--- src/rtl/ni_pkg.sv ---
// rtl/ni_pkg.sv - flit ids, flit field positions and FSM encoding for the NI packetizer
package ni_pkg;

    // Flit ids carried in bits [31:29]
    localparam logic [2:0] FLIT_HDR  = 3'b001;
    localparam logic [2:0] FLIT_BODY = 3'b010;
    localparam logic [2:0] FLIT_TAIL = 3'b100;

    // Field positions and widths inside a 32-bit flit
    localparam int ID_LSB  = 29;
    localparam int ID_W    = 3;
    localparam int LEN_LSB = 17;
    localparam int LEN_W   = 12;
    localparam int DST_LSB = 13;
    localparam int SRC_LSB = 9;
    localparam int ADDR_W  = 4;
    localparam int SEQ_LSB = 1;
    localparam int SEQ_W   = 8;
    localparam int PL_LSB  = 1;
    localparam int PL_W    = 28;
    localparam int PAR_BIT = 0;

    // Packetizer FSM states
    typedef enum logic [1:0] {
        ST_IDLE = 2'd0,
        ST_HDR  = 2'd1,
        ST_BODY = 2'd2
    } state_e;

endpackage

--- src/rtl/ni_packetizer.sv ---
// rtl/ni_packetizer.sv - NI TX packetizer (header + body/tail flits), optional PARITY_GEN_EN parity
module ni_packetizer
    import ni_pkg::*;
#(
    parameter int DATA_WIDTH  = 32,
    parameter int AXIS        = 4,
    parameter int MAX_PAYLOAD = 4094
) (
    input  logic                  clk,
    input  logic                  rst,
    input  logic [AXIS-1:0]       cur_addr,
    input  logic                  cmd_valid,
    output logic                  cmd_ready,
    input  logic [AXIS-1:0]       cmd_dst,
    input  logic [LEN_W-1:0]      cmd_len,
    input  logic                  pl_valid,
    output logic                  pl_ready,
    input  logic [PL_W-1:0]       pl_data,
    output logic [DATA_WIDTH-1:0] ni_tx,
    output logic                  ni_drts,
    input  logic                  ni_cts,
    output logic                  busy,
    output logic                  pkt_done,
    output logic                  err_len
);

    localparam logic [LEN_W-1:0] MAX_LEN = LEN_W'(MAX_PAYLOAD);

    state_e               state_q, state_d;
    logic [LEN_W-1:0]     rem_q, rem_d;
    logic [AXIS-1:0]      dst_q, dst_d;
    logic [SEQ_W-1:0]     seq_q, seq_d;
    logic                 pkt_done_q, pkt_done_d;
    logic                 err_len_q, err_len_d;

    logic                 cmd_ready_c;
    logic                 pl_ready_c;
    logic                 drts_c;
    logic                 len_legal;
    logic [DATA_WIDTH-1:0] flit;

    assign len_legal = (cmd_len != '0) && (cmd_len <= MAX_LEN);

    // Next-state logic, handshakes and flit assembly for the current state
    always_comb begin
        state_d     = state_q;
        rem_d       = rem_q;
        dst_d       = dst_q;
        seq_d       = seq_q;
        pkt_done_d  = 1'b0;
        err_len_d   = 1'b0;
        cmd_ready_c = 1'b0;
        pl_ready_c  = 1'b0;
        drts_c      = 1'b0;
        flit        = '0;
        unique case (state_q)
            ST_IDLE: begin
                cmd_ready_c = 1'b1;
                if (cmd_valid) begin
                    if (len_legal) begin
                        dst_d   = cmd_dst;
                        rem_d   = cmd_len;
                        state_d = ST_HDR;
                    end else begin
                        err_len_d = 1'b1;
                    end
                end
            end
            ST_HDR: begin
                // rem still holds N here, so the length field is rem+1
                drts_c = ni_cts;
                flit   = {FLIT_HDR, rem_q + 12'd1, dst_q, cur_addr, seq_q, 1'b0};
                if (ni_cts) begin
                    state_d = ST_BODY;
                end
            end
            ST_BODY: begin
                pl_ready_c = ni_cts;
                drts_c     = pl_valid & ni_cts;
                flit       = {(rem_q == 12'd1) ? FLIT_TAIL : FLIT_BODY, pl_data, 1'b0};
                if (drts_c) begin
                    rem_d = rem_q - 12'd1;
                    if (rem_q == 12'd1) begin
                        state_d    = ST_IDLE;
                        seq_d      = seq_q + 8'd1;
                        pkt_done_d = 1'b1;
                    end
                end
            end
            default: begin
                state_d = ST_IDLE;
            end
        endcase
`ifdef PARITY_GEN_EN
        flit[PAR_BIT] = ^flit[DATA_WIDTH-1:1];
`endif
    end

    // State, counters and latched command fields; pulses are registered
    always_ff @(posedge clk) begin
        if (!rst) begin
            state_q    <= ST_IDLE;
            rem_q      <= '0;
            dst_q      <= '0;
            seq_q      <= '0;
            pkt_done_q <= 1'b0;
            err_len_q  <= 1'b0;
        end else begin
            state_q    <= state_d;
            rem_q      <= rem_d;
            dst_q      <= dst_d;
            seq_q      <= seq_d;
            pkt_done_q <= pkt_done_d;
            err_len_q  <= err_len_d;
        end
    end

    // Every output is forced low while reset is held, whatever state is left over
    assign cmd_ready = cmd_ready_c & rst;
    assign pl_ready  = pl_ready_c & rst;
    assign ni_drts   = drts_c & rst;
    assign busy      = (state_q != ST_IDLE) & rst;
    assign pkt_done  = pkt_done_q & rst;
    assign err_len   = err_len_q & rst;
    assign ni_tx     = ni_drts ? flit : '0;

endmodule

--- config.mk ---
export PLATFORM = asap7
export DESIGN_NAME = ni_packetizer
export DESIGN_NICKNAME = d
export VERILOG_FILES = /design/src/rtl/ni_pkg.sv /design/src/rtl/ni_packetizer.sv
export SDC_FILE = /design/constraint.sdc
export NUM_CORES = 1
export LEC_CHECK = 0
export BUFFER_PORTS_ARGS = -buffer_cell BUFx2_ASAP7_75t_R
export CAP_MARGIN = 20
export CORE_AREA = 3 3 10.9 11.1
export CORNER = TC
export CTS_BUF_LIST = BUFx8_ASAP7_75t_R
export DETAILED_ROUTE_END_ITERATION = 8
export DIE_AREA = 0 0 13.9 14.1
export GPL_ROUTABILITY_DRIVEN = 1
export GPL_TIMING_DRIVEN = 0
export PLACE_DENSITY = 0.82
export SYNTH_ARGS = -nofsm -noshare
export SYNTH_HDL_FRONTEND = slang
export SYNTH_SLANG_ARGS = --single-unit
export TNS_END_PERCENT = 20
--- constraint.sdc ---
# times in ps, capacitances in fF
create_clock -name clk -period 360 [get_ports clk]
set_input_delay 18 -clock clk [delete_from_list [all_inputs] [get_ports clk]]
set_output_delay 18 -clock clk [all_outputs]
set_load 1 [all_outputs]
==> flow_summary.ini, run 1 <==
[clock_network]
cts-root-buf = BUFx8
clkSinkCount = 28
htree_levels = 1
clkTransAtPathRegs_ps = 20
cts_buffers = 3
cts_buffer_depth = 2
clock_latency_ps = 48
cts_tree = built
hold_buffers = 0

[cells_and_area]
regArea_sq_um = 8.165
nets = 425
diodes = 0
syn_to_final_growth_pct = 30.27
multi_input_area_sq_um = 20.19
fill_cells = 364
layout.cells.non_filler = 429
final_cell_mix = BUFx2 (112), AO32x1 (39), DFFHQNx1 (28)
drive_gt1_share_pct = 45.55
layout_commonest_cell = BUFx2

[setup_path]
worstPathArrival_ps = 336
reg2regPathDepth = 6
reg2reg_to = seq_q[4]
worst_setup_path_start_kind = register
required_ps = 342
r2r_setup_slack_ps = 26
path_max_fanout = 6
timing.rr.start = rem_q[3]
criticalPathCategory = register to output pin
crit_end = ni_tx[28]
startpoint = rem_q[2]
end_kind = output pin

[hold_path]
hold_class = input pin to register

[placement]
preCtsSetupSlack_ps = 21.36
gp_congestion = 0.5442
portBuffers = 89
place_inst = 419
dp.final_hpwl_um = 854.8

[floorplanning]
coreArea_sq_um = 61.31
pin_count = 91
die_area_sq_um = 196.0
start_util_pct = 51.39
die_h_um = 14.10
fp-row-count = 29
die_w_um = 13.90

[pwr]
p_seq_share_pct = 41.1
p_switching_w = 0.00007659
finalPower_w = 0.0002549
p_comb_share_pct = 32.3
sw_frac_of_total_pct = 30.04
clkPwrFrac_pct = 26.6
ir_drop_uv = 2463
p_int_w = 0.0001783
p_leak_nw = 38.06
powerDensity_nw_per_um2 = 6211

[logic_synthesis]
yosys-top-cells-area = DFFHQNx1 (26%), AO32x1 (14%), BUFx2 (5.6%)
synth_cells = 272
synth_area_sq_um = 31.51
ys.flop_type = DFFHQNx1
synth_top_area_cell = DFFHQNx1
ys_ff_latch = 28
yosys_warnings = 1
syn_avg_cell_area_sq_um = 0.1158
yosysSeqAreaShare_pct = 25.91
yosysTopAreaCellShare_pct = 25.91
synth.distinct_cells = 30
synth_nets = 325
synthArstFlopShare_pct = 0

[sta]
grt_setup_unrepaired = true
finClkSkew_ps = 2.684
setup_viol = 0
hold_viol = 0
tightest_slew_ps = 77.43
period_needed_ps = 354.0
fin_crit_sh_pct = 98.34
max_freq_mhz = 2825
hold_slack_ps = 0.6245
setup_slack_ps = 5.960
slew_headroom_pct = 75.80
drv_slew = 0

[routing]
drt-wirelength-per-cell_um = 2.450
ant_nets = 0
drt_pass1_iterations = 4
vias = 3266
vias_per_cell = 7.613
drc = 0
drtIter0Drc = 87
wirelength_um = 1051

[global_route]
grt_pass1_vias = 2844
grt_max_degree = 16
overflow = 0
globalRouteTotalUtil_pct = 6.155
grt_pass1_wl_um = 1542

[run]
cap_viol_max_count = 0

[outcome]
status = completed
-- layer usage --
layer  up-vias  wire length, um  track usage [%]
M7           -                0                0
M4          72              161            3.046
M1        1221                -                -
M2        1674              339            12.31
M3         299              464            11.65
M6           0                0                0
M5           0               86            3.120
-- cell type report --
type	instances	area share (%)
buffer	26	4.973
clock buffer	4	1.705
inverter	27	2.877
multi-input combinational	190	49.20
sequential	28	19.89
tap	58	4.121
tie	1	0.1066
timing repair buffer	95	17.12
-- state kept, by name (all words and copies together), names as in the netlist --
name / flops
rem_q: 12
err_len_q: 1
dst_q: 4
pkt_done_q: 1
state_q: 2
seq_q: 8
-- cells in the mapped netlist, drive strengths merged, types with 7 or more instances --
master  count
OA21        8
OA211       7
NOR2       10
AO21       13
INV        27
BUF        26
NAND2      16
AND4       12
OR3        11
AND2       18
AND3       17
AO32       39
DFFHQN     28
-- critical path, cell delays in order, from the launching register on --
cell and delay [ps]:
DFFHQNx1 69, OR4x1 47, OR5x1 53, OR4x1 41, XOR2x2 29, AO32x1 30
BUFx3 19
-- metrics by stage --
step / utilization, % / TNS (ps) / area (sq um)
final: 66.94 / 0 / 41.04
after global routing: 66.94 / -0.7844 / 41.04
after CTS: 66.54 / 0 / 40.79
after detailed placement: 64.73 / 0 / 39.69
after global placement: 64.73 / 0 / 39.69
after floorplan: - / 0 / 31.51
-- power groups by stage --
| stage | sequential, W | clock (W) | combinational (W) |
|---|---|---|---|
| after CTS | 0.000105 | 0.0000673 | 0.0000806 |
| final | 0.000105 | 0.0000677 | 0.0000824 |
| after floorplan | 0.000108 | 0 | 0.0000582 |
| after global routing | 0.000105 | 0.0000713 | 0.0000858 |
| after global placement | 0.000108 | 0 | 0.0000782 |
| after detailed placement | 0.000108 | 0 | 0.0000787 |
-- how the worst min path moves through the flow --
stage          slack, ps       start  depth (start not counted)    endpoint
2_1_floorplan         31      ni_cts                          2  state_q[0]
4_1_cts                1  cmd_dst[2]                          2    dst_q[2]
3_3_place_gp          54  cmd_dst[0]                          2    dst_q[0]
6_report             0.6  cmd_dst[1]                          2    dst_q[1]
3_5_place_dp          54  cmd_dst[1]                          2    dst_q[1]
5_1_grt              0.1  cmd_dst[2]                          2    dst_q[2]
-- what timing repair did --
item | CTS | global route
pin swaps | 2 | 6
setup buffers | 4 | 2
resized for setup | 1 | 2
endpoints found under the setup margin | 2 | 2
-- cell families (layout without fill, tap and decap cells) --
group                  count (synthesis)  count (layout)  share of synthesized area, %
flip-flops                            28              28                         25.91
XOR/XNOR                               8               8                         4.072
AND/OR/NAND/NOR                      101             101                         30.36
other                                  1               1                        0.1388
AO/OA/AOI/OAI                         81              81                         29.66
buffers and inverters                 53             152                         9.857
No activity file was read; power rests on OpenSTA's default activity.
==> run 2: changes to the inputs <==
- ABC_AREA: default -> 1
- CORE_AREA: 3 3 10.9 11.1 -> 3 3 11.3 11.5
- DIE_AREA: 0 0 13.9 14.1 -> 0 0 14.3 14.5
- PLACE_DENSITY: 0.82 -> 0.83
- TNS_END_PERCENT: 20 -> default
==> flow_summary.ini, run 2 <==
[setup_path]
crit_chain = INVx2 > NOR2x2 > AND2x4 > NAND2x1 > INVx2 > AO32x1 > BUFx2
max_stage_delay_ps = 69
end_kind = output pin
path_max_fanout = 10
worst_setup_path_start_kind = register
cp_slowest_cell = DFFHQNx1
r2r_setup_slack_ps = 86
cp_top_family = simple AND/OR/NAND/NOR gates
worstPathArrival_ps = 324
path_buf_inv = 3
cpMostUsedCell = INVx2
criticalPathCategory = register to output pin
required_ps = 342

[logic_synthesis]
yosysTopAreaCellShare_pct = 22.55
yosys.area_share.adder_pct = 0
synthArstFlopShare_pct = 0
syn_avg_cell_area_sq_um = 0.1124
synth_common_cells = NAND2x1 (47), INVx1 (36), NOR2x1 (34), DFFHQNx1 (28), AOI21x1 (27)
synth_compound_area_share_pct = 28.96
synth_top_area_cell = DFFHQNx1
synthXorXnorAreaFrac_pct = 3.544
synth.distinct_cells = 31
ys.flop_type = DFFHQNx1
yosysSeqAreaShare_pct = 22.55
ys_ff_latch = 28
synth_comb_area_leader = simple AND/OR/NAND/NOR gates
yosys_warnings = 1
yosys.area_share.simple_pct = 36.45
synth_nets = 375
yosysMostFrequentCell = NAND2x1
synth_area_sq_um = 36.20
yosys-top-cells-area = DFFHQNx1 (23%), NAND2x1 (11%), AOI21x1 (8.7%)
synth_cells = 322

[sta]
period_needed_ps = 341.8
hold_slack_ps = 7.814
tightest_slew_ps = 72.46
hold_viol = 0
fin_crit_sh_pct = 94.94
slew_headroom_pct = 77.36
max_freq_mhz = 2926
drv_slew = 0
tns_ps = 0
grt_setup_unrepaired = false
finClkSkew_ps = 3.247
setup_viol = 0

[global_route]
grt_pass1_vias = 2983
overflow = 0
grt_max_degree = 17
grt_pass1_wl_um = 1572
globalRouteTotalUtil_pct = 5.903

[clock_network]
clock_latency_ps = 48
cts-root-buf = BUFx8
cts_buffers = 3
cts_tree = built
htree_levels = 1
clkTransAtPathRegs_ps = 21
cts_buffer_depth = 2
postCtsSetupBuffers = 0
clkSinkCount = 28

[cells_and_area]
fill_cells = 369
layout_commonest_cell = BUFx2
largest_reg_flops = 12
nets = 476
top_register = rem_q
final_cell_mix = BUFx2 (104), NAND2x1 (47), INVx1 (36)
diodes = 0
drive_gt1_share_pct = 39.34
top_regs = rem_q (12), seq_q (8), dst_q (4)
syn_to_final_growth_pct = 25.82

[routing]
ant_nets = 0
drc = 0
m2_length_um = 367
wirelength_um = 1045
drtIter0Drc = 46
vias_per_cell = 6.699
drt-wirelength-per-cell_um = 2.168
wl_m3_um = 433
wl_m4_um = 110
vias = 3229
drt_pass1_iterations = 4

[hold_path]
hold_class = input pin to register

[floorplanning]
fp-row-count = 30
pin_count = 91
die_area_sq_um = 207.4
die_h_um = 14.50
coreArea_sq_um = 66.92
die_w_um = 14.30
start_util_pct = 54.10

[outcome]
status = completed

[pwr]
ir_drop_uv = 2075
powerDensity_nw_per_um2 = 6084
p_leak_nw = 40.63

[placement]
portBuffers = 88
gp_congestion = 0.5673
dp.final_hpwl_um = 863.7

[run]
cap_viol_max_count = 0
[run 2: worst min-delay path: stages]
cell and delay (ps):
BUFx2 15, BUFx2 18, OAI21x1 11, AOI21x1 8
[run 2: per-layer routing]
metal | vias up | part of all wire (%) | GRT usage, %
M1 | 1280 | - | -
M2 | 1672 | 35 | 12.16
M3 | 208 | 41 | 10.29
M4 | 69 | 11 | 1.981
M5 | 0 | 13 | 4.676
M6 | 0 | 0 | 0
M7 | - | 0 | 0
[run 2: power by group]
part            total, W  switching, W  internal, W
clock          0.0000607     0.0000309    0.0000298
sequential      0.000111    0.00000966     0.000101
combinational   0.000106     0.0000608    0.0000449
[run 2: cell type report]
type | instances | area, sq um | share of cell area [%]
Multi-Input combinational cell | 239 | 24.96 | 54.80
Tap cell | 60 | 1.750 | 3.841
Inverter | 43 | 2.041 | 4.481
Tie cell | 1 | 0.04374 | 0.09603
Clock inverter | 1 | 0.07290 | 0.1601
Sequential cell | 28 | 8.165 | 17.93
Timing Repair Buffer | 96 | 6.998 | 15.36
Clock buffer | 3 | 0.5249 | 1.152
Buffer | 11 | 0.9914 | 2.177
[run 2: cells by family after synthesis]
group,Yosys count
AOI/OAI and AO/OA,94
xor gates and xnor gates,8
buffers and inverters,54
DFF,28
other,1
and+or+nand+nor,137
[run 2: worst paths after layout]
path,end,depth (start not counted),startpoint
worst max-delay path,ni_tx[19],7,state_q[0]
worst min-delay path,dst_q[2],4,cmd_dst[2]
worst max register to register,seq_q[1],7,rem_q[8]
worst min register to register,dst_q[1],1,dst_q[1]
[run 2: repair_timing]
action	4_1_cts	5_1_grt
hold buffers	8	0
resized for setup	0	0
setup endpoints to repair	0	0
hold endpoints to repair	6	0
[run 2: per-stage QoR]
stage	instance area [sq um]	std cells	power (W)	setup slack [ps]	util, %
2_1_floorplan	36.20	322	0.0001940	106.8	-
3_3_place_gp	44.37	470	0.0002167	77.39	66.30
6_report	45.55	482	0.0002771	18.22	68.06
3_5_place_dp	44.37	470	0.0002177	76.63	66.30
4_1_cts	45.55	482	0.0002777	21.72	68.06
5_1_grt	45.55	482	0.0002865	8.514	68.06
==> run 3: changes to the inputs <==
--- a/config.mk
+++ b/config.mk
@@ -9,3 +9,2 @@
 export BUFFER_PORTS_ARGS = -buffer_cell BUFx2_ASAP7_75t_R
-export CAP_MARGIN = 20
 export CORE_AREA = 3 3 11.3 11.5
@@ -17,2 +16,3 @@
 export GPL_TIMING_DRIVEN = 0
+export MAX_ROUTING_LAYER = M5
 export PLACE_DENSITY = 0.83
--- a/constraint.sdc
+++ b/constraint.sdc
@@ -4,2 +4,2 @@
 set_output_delay 18 -clock clk [all_outputs]
-set_load 1 [all_outputs]
+set_load 5 [all_outputs]
==> flow_summary.ini, run 3 (synthesized netlist as in run 2, its figures left out) <==
[outcome]
status = completed

[sta]
period_needed_ps = 350.2
tns_ps = 0
hold_slack_ps = 8.268
setup_viol = 0
grt_setup_unrepaired = false
fin_crit_sh_pct = 97.28
hold_viol = 0
slew_headroom_pct = 77.32
max_freq_mhz = 2855
finClkSkew_ps = 3.056
drv_slew = 0
tightest_slew_ps = 72.56

[cells_and_area]
nets = 476
top_register = rem_q
final_util_pct = 68.06
final_cell_mix = BUFx2 (104), NAND2x1 (47), INVx1 (36)
regArea_sq_um = 8.165
largest_reg_flops = 12
top_regs = rem_q (12), seq_q (8), dst_q (4)
multi_input_area_sq_um = 24.96
drive_gt1_share_pct = 39.34
diodes = 0
layout_commonest_cell = BUFx2
fill_cells = 369
syn_to_final_growth_pct = 25.82

[clock_network]
clkTransAtPathRegs_ps = 21
cts_buffers = 3
cts_tree = built
clock_latency_ps = 48
cts_buffer_depth = 2
cts-root-buf = BUFx8
cts_resized = 0
clkSinkCount = 28
htree_levels = 1

[setup_path]
path_max_fanout = 10
worstPathArrival_ps = 332
end_kind = output pin
required_ps = 342
worst_setup_path_start_kind = register
criticalPathCategory = register to output pin

[pwr]
ir_drop_uv = 2098
finalPower_w = 0.0002821
powerDensity_nw_per_um2 = 6193
p_leak_nw = 40.63

[run]
cap_viol_max_count = 0

[routing]
ant_nets = 0
wirelength_um = 1044
vias = 3186
drt_pass1_iterations = 4
drc = 0
vias_per_cell = 6.610
drt-wirelength-per-cell_um = 2.166
drtIter0Drc = 25

[placement]
dp.final_hpwl_um = 863.7
portBuffers = 88
gp_congestion = 0.6144

[floorplanning]
start_util_pct = 54.10
die_w_um = 14.30
die_h_um = 14.50
die_area_sq_um = 207.4
fp-row-count = 30
pin_count = 91
coreArea_sq_um = 66.92

[hold_path]
hold_class = input pin to register

[global_route]
grt_max_degree = 17
grt_pass1_vias = 2947
grt_pass1_wl_um = 1579
overflow = 0
globalRouteTotalUtil_pct = 7.670
[run 3: cell counts in the layout (fill, tap and decap cells not counted)]
Identical to the previous run, type by type.
[run 3: power by group]
| group | internal, W | total (W) | switching, W |
|---|---|---|---|
| clock | 0.0000298 | 0.0000609 | 0.0000311 |
| combinational | 0.0000450 | 0.000111 | 0.0000655 |
| sequential | 0.000101 | 0.000111 | 0.00000961 |
[run 3: path summary, 6_finish.rpt]
kind,startpoint,slack [ps],cells after the start,end
worst max-delay path,state_q[0],10,7,ni_tx[19]
worst min-delay path,cmd_dst[2],8,4,dst_q[2]
worst max register to register,rem_q[8],85,7,seq_q[1]
worst min register to register,dst_q[1],54,1,dst_q[1]
[run 3: what timing repair did]
item / 4_1_cts / 5_1_grt
endpoints found under the setup margin: 0 / 0
hold buffers: 8 / 0
hold endpoints to repair: 6 / 0
setup buffers: 0 / 0
[run 3: critical path: stages, from the launching register on]
cell and delay [ps]:
DFFHQNx1 69, INVx2 21, NOR2x2 17, AND2x4 34, NAND2x1 42, INVx2 29, AO32x1 39, BUFx2 29
[run 3: layout make-up]
cell class	count	area share, %
Buffer	11	2.177
Timing Repair Buffer	96	15.36
Tie cell	1	0.09603
Sequential cell	28	17.93
Clock buffer	3	1.152
Tap cell	60	3.841
Inverter	43	4.481
Clock inverter	1	0.1601
Multi-Input combinational cell	239	54.80
[run 3: metrics by stage]
step                      area, sq um  setup WS (ps)  cells
after global routing            45.55         0.2815    482
after floorplan                 36.20          100.5    322
after CTS                       45.55          13.75    482
after detailed placement        44.37          68.69    470
final                           45.55          9.777    482
after global placement          44.37          69.46    470
[run 3: layer usage]
metal	GRT usage (%)	part of all wire, %	up-vias	routed length (um)
M7	-	0	-	0
M1	-	-	1280	-
M4	1.570	8.7	68	91
M2	12.57	37	1651	386
M5	3.829	10	0	108
M6	-	0	0	0
M3	10.88	44	187	458
